$ cat src/rtl/alu_seq_pkg.sv
// Shared definitions for the ALU issue/writeback sequencer: opcodes, FSM states
// and the bit layout of the 16-bit instruction word.
package alu_seq_pkg;

    localparam int REG_AW = 2;
    localparam int OP_W   = 3;

    localparam logic [OP_W-1:0] OP_ADD = 3'd0;
    localparam logic [OP_W-1:0] OP_SUB = 3'd1;
    localparam logic [OP_W-1:0] OP_NOT = 3'd2;
    localparam logic [OP_W-1:0] OP_AND = 3'd3;
    localparam logic [OP_W-1:0] OP_OR  = 3'd4;
    localparam logic [OP_W-1:0] OP_XOR = 3'd5;
    localparam logic [OP_W-1:0] OP_SHL = 3'd6;
    localparam logic [OP_W-1:0] OP_SHR = 3'd7;

    typedef enum logic [1:0] {
        IDLE = 2'd0,
        EXEC = 2'd1,
        DONE = 2'd2
    } state_t;

    localparam int OP_HI       = 15;
    localparam int OP_LO       = 13;
    localparam int IMM_SEL_BIT = 12;
    localparam int RD_HI       = 11;
    localparam int RD_LO       = 10;
    localparam int RS1_HI      = 9;
    localparam int RS1_LO      = 8;
    localparam int RS2_HI      = 7;
    localparam int RS2_LO      = 6;
    localparam int IMM_HI      = 7;
    localparam int IMM_LO      = 0;

endpackage

$ cat src/rtl/regfile_4x8.sv
// Small flop-based register file: two operand read ports, one debug read port,
// one synchronous write port, synchronous clear to zero.
module regfile_4x8
    import alu_seq_pkg::*;
#(
    parameter int NREGS = 4,
    parameter int DW    = 8
) (
    input  logic              clk,
    input  logic              rst,
    input  logic [REG_AW-1:0] rs1_addr,
    output logic [DW-1:0]     rs1_data,
    input  logic [REG_AW-1:0] rs2_addr,
    output logic [DW-1:0]     rs2_data,
    input  logic [REG_AW-1:0] dbg_addr,
    output logic [DW-1:0]     dbg_data,
    input  logic              wr_en,
    input  logic [REG_AW-1:0] wr_addr,
    input  logic [DW-1:0]     wr_data
);

    logic [DW-1:0] mem [NREGS];

    // NOTE: clearing every entry on reset forces this array into flops; a RAM
    // macro could not be cleared in one cycle, which is fine at 4 entries.
    always_ff @(posedge clk) begin
        if (rst) begin
            for (int i = 0; i < NREGS; i++) begin
                mem[i] <= '0;
            end
        end else if (wr_en) begin
            mem[wr_addr] <= wr_data;
        end
    end

    assign rs1_data = mem[rs1_addr];
    assign rs2_data = mem[rs2_addr];
    assign dbg_data = mem[dbg_addr];

endmodule

$ cat src/rtl/alu_sequencer.sv
// Issue/writeback controller in front of the 8-bit ALU: accepts an instruction,
// drives the ALU for one cycle, writes back, and holds the result until taken.
module alu_sequencer
    import alu_seq_pkg::*;
#(
    parameter int NREGS = 4,
    parameter int DW    = 8
) (
    input  logic              clk,
    input  logic              rst,
    input  logic              instr_valid,
    output logic              instr_ready,
    input  logic [15:0]       instr,
    output logic [OP_W-1:0]   alu_opcode,
    output logic [DW-1:0]     alu_operand1,
    output logic [DW-1:0]     alu_operand2,
    input  logic [DW-1:0]     alu_result,
    output logic              res_valid,
    input  logic              res_ready,
    output logic [DW-1:0]     res_data,
    output logic [REG_AW-1:0] res_rd,
    output logic              res_zero,
    input  logic [REG_AW-1:0] dbg_addr,
    output logic [DW-1:0]     dbg_data
);

    state_t            state;
    state_t            state_next;
    logic [OP_W-1:0]   op_q;
    logic [REG_AW-1:0] rd_q;
    logic [DW-1:0]     opa_q;
    logic [DW-1:0]     opb_q;
    logic [DW-1:0]     rs1_data;
    logic [DW-1:0]     rs2_data;
    logic              accept;

    regfile_4x8 #(
        .NREGS (NREGS),
        .DW    (DW)
    ) u_regfile (
        .clk      (clk),
        .rst      (rst),
        .rs1_addr (instr[RS1_HI:RS1_LO]),
        .rs1_data (rs1_data),
        .rs2_addr (instr[RS2_HI:RS2_LO]),
        .rs2_data (rs2_data),
        .dbg_addr (dbg_addr),
        .dbg_data (dbg_data),
        .wr_en    (state == EXEC),
        .wr_addr  (rd_q),
        .wr_data  (alu_result)
    );

    // NOTE: every output of this block gets a default before the case, so no
    // state path can leave one unassigned and infer a latch.
    always_comb begin
        state_next  = state;
        instr_ready = 1'b0;
        res_valid   = 1'b0;
        case (state)
            IDLE: begin
                instr_ready = 1'b1;
                if (instr_valid) state_next = EXEC;
            end
            EXEC: state_next = DONE;
            DONE: begin
                res_valid = 1'b1;
                if (res_ready) state_next = IDLE;
            end
            default: state_next = IDLE;
        endcase
    end

    assign accept = instr_ready && instr_valid;

    // NOTE: non-blocking assignments here, so operand capture sees the regfile
    // as it was before this edge's writeback, matching the read-before-write rule.
    always_ff @(posedge clk) begin
        if (rst) begin
            state    <= IDLE;
            op_q     <= '0;
            rd_q     <= '0;
            opa_q    <= '0;
            opb_q    <= '0;
            res_data <= '0;
            res_rd   <= '0;
            res_zero <= 1'b0;
        end else begin
            state <= state_next;
            if (accept) begin
                op_q  <= instr[OP_HI:OP_LO];
                rd_q  <= instr[RD_HI:RD_LO];
                opa_q <= rs1_data;
                opb_q <= instr[IMM_SEL_BIT] ? instr[IMM_HI:IMM_LO] : rs2_data;
            end
            if (state == EXEC) begin
                res_data <= alu_result;
                res_rd   <= rd_q;
                res_zero <= (alu_result == '0);
            end
        end
    end

    assign alu_opcode   = op_q;
    assign alu_operand1 = opa_q;
    assign alu_operand2 = opb_q;

endmodule

$ cat config.mk
export PLATFORM = asap7
export DESIGN_NAME = alu_sequencer
export DESIGN_NICKNAME = d
export VERILOG_FILES = /design/src/rtl/alu_seq_pkg.sv /design/src/rtl/regfile_4x8.sv /design/src/rtl/alu_sequencer.sv
export SDC_FILE = /design/constraint.sdc
export NUM_CORES = 1
export LEC_CHECK = 0
export BUFFER_PORTS_ARGS = -buffer_cell BUFx2_ASAP7_75t_R
export CAP_MARGIN = 40
export CORE_ASPECT_RATIO = 1.2
export CORE_UTILIZATION = 57
export CORNER = BC
export CTS_CLUSTER_SIZE = 24
export DETAILED_ROUTE_END_ITERATION = 10
export PLACE_DENSITY = 0.92
export SYNTH_ARGS = -nofsm -noshare
export SYNTH_HDL_FRONTEND = slang
export SYNTH_SLANG_ARGS = --single-unit
$ cat constraint.sdc
# times in ps, capacitances in fF
create_clock -name clk -period 180 [get_ports clk]
set_input_delay 9 -clock clk [delete_from_list [all_inputs] [get_ports clk]]
set_output_delay 9 -clock clk [all_outputs]
set_load 2 [all_outputs]
# ---- After elaboration in Yosys (flattened, before gate mapping)
# Memory sizes are Yosys's and may differ from the RTL's. A register that Yosys moved wholly into a read port is not among the register bits.
# Cells that the tools add are included.
dict set report totals {
  regBits 26
  mem_bits_rw 32
  word_cells 31
  n_memories 1
}
# memory depth word_bits rd rd_ports_with_merged_regs write_ports line
set mem_list {}
lappend mem_list {u_regfile.mem 4 8 3 1 4 regfile_4x8.sv:22} ;# logic [DW-1:0] mem [NREGS];
dict set report op_classes {
  n_eq_ne 4
  muxes 14
  n_reduce_logical 5
}
# operator n
set op_table {}
lappend op_table {{2-to-1 mux 8 bit} 2}
lappend op_table {{zero test 8 bit} 1}
lappend op_table {{2-to-1 mux 1 bit} 8}
lappend op_table {{OR reduction 8 bit} 1}
lappend op_table {{2-to-1 mux 2 bit} 3}
lappend op_table {{case mux 2 bit (3 select lines)} 1}
lappend op_table {{inequality test 2 bit, second input constant} 2}
lappend op_table {{== test 2 x 1 -> 1 bit, second input constant} 1}
lappend op_table {{== test 2 bit, second input constant} 1}
lappend op_table {{zero test 2 bit} 1}
lappend op_table {{AND reduction 2 bit} 1}
lappend op_table {{logical AND 1 bit} 1}

# ---- Depth between registers and ports, before layout
# Gate-level depths: netlist of the first run.
dict set report logic_depth {
  depth_word 6
  ltp_mapped 7
  ltp_nobuf 4
}

# ---- Hierarchy
# A second synthesis of the first run with hierarchy kept.
dict set report unflattened {
  cells_unflattened 483
  area_unflattened_um2 57.839
}
# mod instances cells_each area_each_um2 seq_area_each_um2
set modules_own_cells {}
lappend modules_own_cells {regfile_4x8 1 309 35.575 9.331}
lappend modules_own_cells {alu_sequencer 1 174 22.264 9.914}

# ---- Worst setup path after synthesis of the first run
# OpenSTA, ideal clock, no wires.
dict set report synth_path {
  path_kind {register to register}
  startpoint {reg state[0]}
  endpoint {mem u_regfile.mem[2][5]}
  setup_ps 15.0
  arrival_time_ps 147.9
  required_time_ps 165.0
  setup_slack_ps 17.1
  path_stages_with_launch 6
  path_buffers 2
  synth_period_minus_slack_ps 162.9
  cell_sequence {DFFHQNx1 -> OR5x1 -> BUFx4f -> BUFx6f -> OAI21x1 -> OA21x2}
}
# item line
set synth_rtl {}
lappend synth_rtl {{start, declared} alu_sequencer.sv:27} ;# state_t state;
lappend synth_rtl {{start signal, assigned} alu_sequencer.sv:89} ;# state <= state_next;
lappend synth_rtl {{end, declared} regfile_4x8.sv:22}

==> qor.csv, run 1 <==
stage,metric,value,unit
synth,sequential area share after synthesis,0.371,
place,Port Buffers,69,
clock_tree,clock sinks,66,
critical_path,worst-case reg-to-reg path depth,5,
routing,M2 WL,388,um
layout,Area Growth Syn to Fin,23.3,%
clock_tree,Bufs on Longest Clock Path,2,
power_and_ir_drop,cell-internal power,0.881,mW
routing,Antenna Nets Post-Route,0,
die,num rows,38,
clock_tree,TritonCTS buffer count,9,
sta,setup_tns,0,ps
clock_tree,register clock-pin slew on the reported worst setup and hold paths,24,ps
layout,# diodes,0,
routing,routed wl M4,114,um
synth,cells after synthesis,420,
layout,most frequent cells in the layout,"124 x BUFx2, 65 x AO21x1, 61 x INVx1",
routing,via count,4330,
synth,simple-gate share of the synthesized area,0.166,
global_routing,gr usage total,0.109,
critical_path,"Data arrival, critical path",167,ps
sta,Final Max Tran Viols,0,
global_routing,Most Crowded Layer GR,M3,
power_and_ir_drop,sequential power share,0.495,
routing,WL per Instance,1.90,um
synth,Netlist cell types,33,
synth,mapped cell area,51.9,sq um
sta,clk_skew,3.62,ps
critical_path,Crit path required time,171,ps
clock_tree,root buffer cell,BUFx2,
sta,"Min Clock Period, post-route",176,ps
sta,final hold vios,0,
synth,post-synthesis adder-cell area fraction,0,
routing,initial drt markers,134,
global_routing,first-pass GRT wire length,1.84,mm
synth,#FFs+latches synth,66,
sta,unrepaired setup endpoints after global routing,true,
power_and_ir_drop,power share of the clock group,0.280,
power_and_ir_drop,PD cells,19200,mW/mm^2
synth,largest family of logic cells by synthesized area,compound AO/OA/AOI/OAI gates,
global_routing,vias in the first global route,3995,
routing,M3 Wirelength,616,um
global_routing,aggregate global routing overflow,0,
die,IO Pins,70,
sta,Worst slew margin,0.680,
clock_tree,CTS tree,done,
synth,Syn. warnings,1,
global_routing,GR Util M4,0.0315,
hold_path,hold path depth,5,
global_routing,largest net degree at the start of global routing,35,
sta,Final period util,0.979,
synth,syn nets,450,
routing,via density per instance,6.96,
routing,WL final,1.18,mm
synth,Compound-Gate Fraction of Synth Area,0.352,
run,maxcap violations,0,
sta,Worst Hold Slack,3.96,ps
power_and_ir_drop,Worst VDD drop,5.18,mV
power_and_ir_drop,Comb pwr share,0.225,
place,hpwl dp,824,um
die,height of the die,12.5,um
layout,Nets,572,
critical_path,Worst setup EP type,output pin,
global_routing,GR Util M3,0.238,
routing,DRT Pass-1 Iters,4,
sta,final setup vio count,0,
die,Core Area,88.6,sq um
routing,DRC Markers,0,
critical_path,Crit Path Class,reg2out,
synth,XOR/XNOR Fraction of Synth Area,0,
power_and_ir_drop,leak pwr,41.5,nW
power_and_ir_drop,Switching Fraction,0.283,
critical_path,Critical Path Fanout Max,3,
die,Die Area,133,sq um
clock_tree,H-tree depth,3,
place,Placer Congestion,0.536,
critical_path,critical path launch point type,flop,
die,Die X-Extent,10.7,um
layout,"commonest non-fill, non-tap cell in the layout",BUFx2,
run_status,status,completed,
sta,fmax,5680,MHz
hold_path,worst hold path class,in2reg,
sta,Slew @ Worst Pin,103,ps
die,Initial Utilization,0.586,
global_routing,GR M2 Demand/Resource,0.210,
synth,syn avg cell area,0.124,sq um
layout,share of layout cells above drive strength 1,0.452,
power_and_ir_drop,P_sw,0.348,mW
clock_tree,Worst-Skew Late Latency,46,ps
## cell type report
cell class                 instances  area, sq um
clock inverter                     1       0.0729
clock buffer                      14         1.31
tap                               76         2.22
fill                             428         24.6
sequential                        66         19.4
timing repair buffer             143         11.1
multi-input combinational        258         26.9
inverter                          64         2.92
## cell usage after synthesis, drive strengths merged
cell type | n | area, sq um
BUF | 32 | 2.84
OA21 | 17 | 1.74
NAND2 | 28 | 2.51
NOR2 | 24 | 2.10
OR4 | 10 | 1.04
AND5 | 1 | 0.292
OA211 | 43 | 5.02
AO221 | 6 | 0.875
AOI21 | 1 | 0.117
AND3 | 2 | 0.175
OR5 | 3 | 0.350
NOR3 | 8 | 1.28
OR3 | 3 | 0.277
AO32 | 2 | 0.233
AOI211 | 1 | 0.175
INV | 64 | 2.92
OAI21 | 24 | 2.80
AO22 | 10 | 1.31
AND2 | 5 | 0.437
DFFHQN | 66 | 19.2
AO21 | 67 | 5.89
OAI22 | 1 | 0.146
OR2 | 2 | 0.175
## through the flow
stage	instances	utilization	area [sq um]	total power [mW]	setup slack, ps
CTS	605	0.704	62.4	1.22	0.926
floorplan	420	-	51.9	0.813	17.1
detailed placement	544	0.650	57.6	0.873	7.95
finish	622	0.722	64.0	1.23	3.84
global route	622	0.722	64.0	1.26	-0.727
global placement	544	0.650	57.6	0.868	11.6
## registers in the layout (all words and copies together), names as in the netlist
register / count
alu_operand2: 8
state: 2
rd_q: 2
alu_operand1: 8
res_rd: 2
u_regfile.mem: 32
res_zero: 1
res_data: 8
alu_opcode: 3
## power by group through the flow
stage | clock network, mW | registers, mW | logic, mW
finish | 0.344 | 0.608 | 0.277
floorplan | 0 | 0.628 | 0.185
detailed placement | 0 | 0.631 | 0.242
CTS | 0.344 | 0.608 | 0.267
global route | 0.362 | 0.609 | 0.288
global placement | 0 | 0.631 | 0.238
## timing repair
item / in CTS / in global routing
pin swaps: 0 / 0
gates resized for setup: 5 / 8
hold endpoints to repair: 55 / 1
hold buffers: 44 / 1
setup buffers: 2 / 16
endpoints found under the setup margin: 4 / 8
## path summary, 6_finish.rpt
| kind | from | end | slack [ps] |
|---|---|---|---|
| setup / recovery | u_regfile.mem[1][4] | dbg_data[4] | 4 |
| setup reg to reg | state[0] | u_regfile.mem[0][3] | 4 |
| hold reg to reg | u_regfile.mem[3][1] | u_regfile.mem[3][1] | 35 |
| hold / removal | res_ready | state[1] | 4 |
## logic make-up after synthesis
logic type | Yosys count
buf+inv | 96
compound gates | 172
simple gates | 86
flops | 66
## worst max-delay path, stage by stage, from the launching register on
cell      delay, ps
DFFHQNx2         49
NAND2x1           7
OA211x2          28
AO21x1           19
BUFx2            17
## routing by layer
metal	vias to the layer above	share of wire
M7	-	0
M6	0	0
M5	0	0.053
M4	70	0.097
M3	280	0.52
M2	2282	0.33
M1	1698	-
(Power assumes the default switching activity.)
==> run 2: changes to the inputs <==
Settings changed: CORE_UTILIZATION 57 to 58, SYNTH_HIERARCHICAL set to 1, SYNTH_MINIMUM_KEEP_SIZE set to 0.
==> run 2 against run 1 <==
Register-to-register slack improved by 8 ps. Final cell count increased by 5.0%. Clock power increased by 49%. Largest power group unchanged. Largest cell class unchanged. Clock skew decreased by 0.80 ps. Routed wire length increased by 0.76%. Fmax decreased by 0.31%. Critical endpoint is now dbg_data[7]. Design area increased by 4.9%. Total power increased by 14%. Utilization decreased by 3.6 points.
==> qor.csv, run 2 <==
stage,metric,value,unit
run_status,status,completed,
sta,Slew @ Worst Pin,101,ps
hold_path,worst hold path class,in2reg,
synth,cells after synthesis,483,
routing,routed wl M4,112,um
critical_path,Critical Path Fanout Max,4,
synth,"FFs w/ async S/R, synth",0,
synth,Area contributors post-synth,"DFFHQNx1 33%, OA211x2 11%, NOR2x1 6.0%, AO21x2 6.0%, INVx1 5.0%",
routing,via density per instance,6.93,
synth,syn avg cell area,0.120,sq um
hold_path,Min-Delay Startpoint,instr[3],
clock_tree,TritonCTS buffer count,9,
synth,share of the synthesized area in the top cell type,0.333,
critical_path,R2R Path Start,state[0],
die,num rows,40,
routing,WL final,1.19,mm
power_and_ir_drop,P_sw,0.391,mW
power_and_ir_drop,Comb pwr share,0.201,
synth,cell taking the most area after synthesis,DFFHQNx1,
layout,share of layout cells above drive strength 1,0.480,
routing,highest routed layer,M5,
synth,#FFs+latches synth,66,
layout,max reg flops,32,
hold_path,Min-Delay Endpoint,alu_operand2[3],
routing,DRT Pass-1 Iters,4,
layout,most frequent cells in the layout,"94 x BUFx2, 66 x INVx1, 56 x DFFHQNx1",
clock_tree,H-tree depth,3,
die,Die X-Extent,11.1,um
global_routing,aggregate global routing overflow,0,
hold_path,hold path depth,5,
layout,Nets,598,
synth,top post-synthesis cells by count,"66 x DFFHQNx1, 66 x INVx1, 55 x OA211x2",
layout,area used by multi-input combinational logic,31.1,sq um
synth,Syn. warnings,33,
global_routing,largest net degree at the start of global routing,39,
routing,DRC Markers,0,
synth,sequential area share after synthesis,0.333,
sta,Final Max Tran Viols,0,
critical_path,Worst setup EP type,output pin,
layout,"Most flops, register",u_regfile/mem,
layout,Area Growth Syn to Fin,16.2,%
clock_tree,clock sinks,66,
critical_path,reg-to-reg setup timing slack,12,ps
sta,Worst slew margin,0.684,
power_and_ir_drop,Switching Fraction,0.279,
run,maxcap violations,0,
critical_path,"Data arrival, critical path",168,ps
power_and_ir_drop,Worst VDD drop,6.50,mV
sta,Final period util,0.982,
power_and_ir_drop,cell-internal power,1.01,mW
routing,initial drt markers,174,
layout,"commonest non-fill, non-tap cell in the layout",BUFx2,
layout,fin area,67.2,sq um
clock_tree,root buffer cell,BUFx4,
place,area post-placement,62.4,sq um
synth,ys flop type,DFFHQNx1,
power_and_ir_drop,leak pwr,44.6,nW
routing,WL per Instance,1.82,um
critical_path,critical path launch point type,flop,
critical_path,Crit Path Class,reg2out,
synth,Netlist cell types,31,
die,Die Area,144,sq um
sta,"Min Clock Period, post-route",177,ps
power_and_ir_drop,total power draw,1.40,mW
critical_path,Crit path required time,171,ps
sta,final setup vio count,0,
die,Core Area,98.0,sq um
routing,M2 WL,396,um
clock_tree,register clock-pin slew on the reported worst setup and hold paths,18,ps
global_routing,gr usage total,0.103,
layout,# diodes,0,
routing,via count,4525,
layout,final core utilization,0.686,
global_routing,vias in the first global route,4187,
die,IO Pins,70,
power_and_ir_drop,power share of the clock group,0.365,
die,height of the die,12.9,um
power_and_ir_drop,sequential power share,0.433,
sta,clk_skew,2.82,ps
die,Initial Utilization,0.590,
synth,mapped cell area,57.8,sq um
sta,setup_tns,0,ps
layout,number of fill cells,484,
synth,syn nets,513,
place,Port Buffers,69,
place,hpwl dp,888,um
global_routing,first-pass GRT wire length,1.92,mm
routing,M3 Wirelength,632,um
clock_tree,Bufs on Longest Clock Path,2,
layout,area taken by flip-flops and latches,19.4,sq um
sta,fmax,5660,MHz
place,Placer Congestion,0.593,
critical_path,Critical R2R Capture,u_regfile/mem[2][5],
clock_tree,CTS tree,done,
power_and_ir_drop,PD cells,20800,mW/mm^2
routing,Antenna Nets Post-Route,0,
clock_tree,Worst-Skew Late Latency,47,ps
sta,final hold vios,0,
critical_path,worst-case reg-to-reg path depth,5,
run 2: layout make-up:
cell class,instances,area share
clock buffers,13,0.0282
clock inverters,3,0.00738
inverters,75,0.0514
multi-input cells,305,0.463
flip-flops and latches,66,0.289
well taps,80,0.0347
repair buffers,111,0.127
run 2: layer usage:
layer / global-route usage / vias to the layer above
M1: - / 1812
M2: 0.208 / 2354
M3: 0.227 / 304
M4: 0.0257 / 55
M5: 0.0367 / 0
M6: 0 / 0
M7: 0 / -
run 2: worst max path at each step:
stage                          end  cells after the start           startpoint
2_1_floorplan  u_regfile/mem[3][0]                      8             state[0]
3_3_place_gp   u_regfile/mem[3][4]                      5             state[0]
3_5_place_dp   u_regfile/mem[3][1]                      5             state[0]
4_1_cts                dbg_data[6]                      4  u_regfile/mem[2][6]
5_1_grt                dbg_data[7]                      4  u_regfile/mem[2][7]
6_report               dbg_data[7]                      4  u_regfile/mem[2][7]
run 2: stage by stage:
stage	worst slack [ps]	cells	hold slack [ps]
floorplan	0.140	483	20.1
global placement	19.7	607	30.0
detailed placement	16.7	607	30.9
CTS	1.75	647	1.03
global route	-1.95	653	0.666
finish	3.30	653	1.48
run 2: kinds of logic after synthesis:
logic type	count (synthesis)	synth area share
flip-flops	66	0.333
AND/OR/NAND/NOR	159	0.259
AO/OA/AOI/OAI	146	0.278
buffers and inverters	112	0.130
run 2: critical path, cell delays in order (launching register included):
cell	delay (ps)
DFFHQNx1	50
NAND2x1	9
OA211x2	29
AO21x1	17
BUFx2	16
run 2: what timing repair did:
| action | 4_1_cts | 5_1_grt |
|---|---|---|
| hold buffers | 24 | 0 |
| setup buffers | 0 | 6 |
| endpoints found under the setup margin | 0 | 9 |
| resized for setup | 0 | 10 |
| endpoints found under the hold margin | 45 | 0 |
run 2: power groups by stage:
stage	clock network [mW]	logic (mW)	registers (mW)
floorplan	0	0.225	0.626
global placement	0	0.264	0.626
detailed placement	0	0.267	0.627
CTS	0.512	0.279	0.607
global route	0.530	0.294	0.607
finish	0.511	0.282	0.606
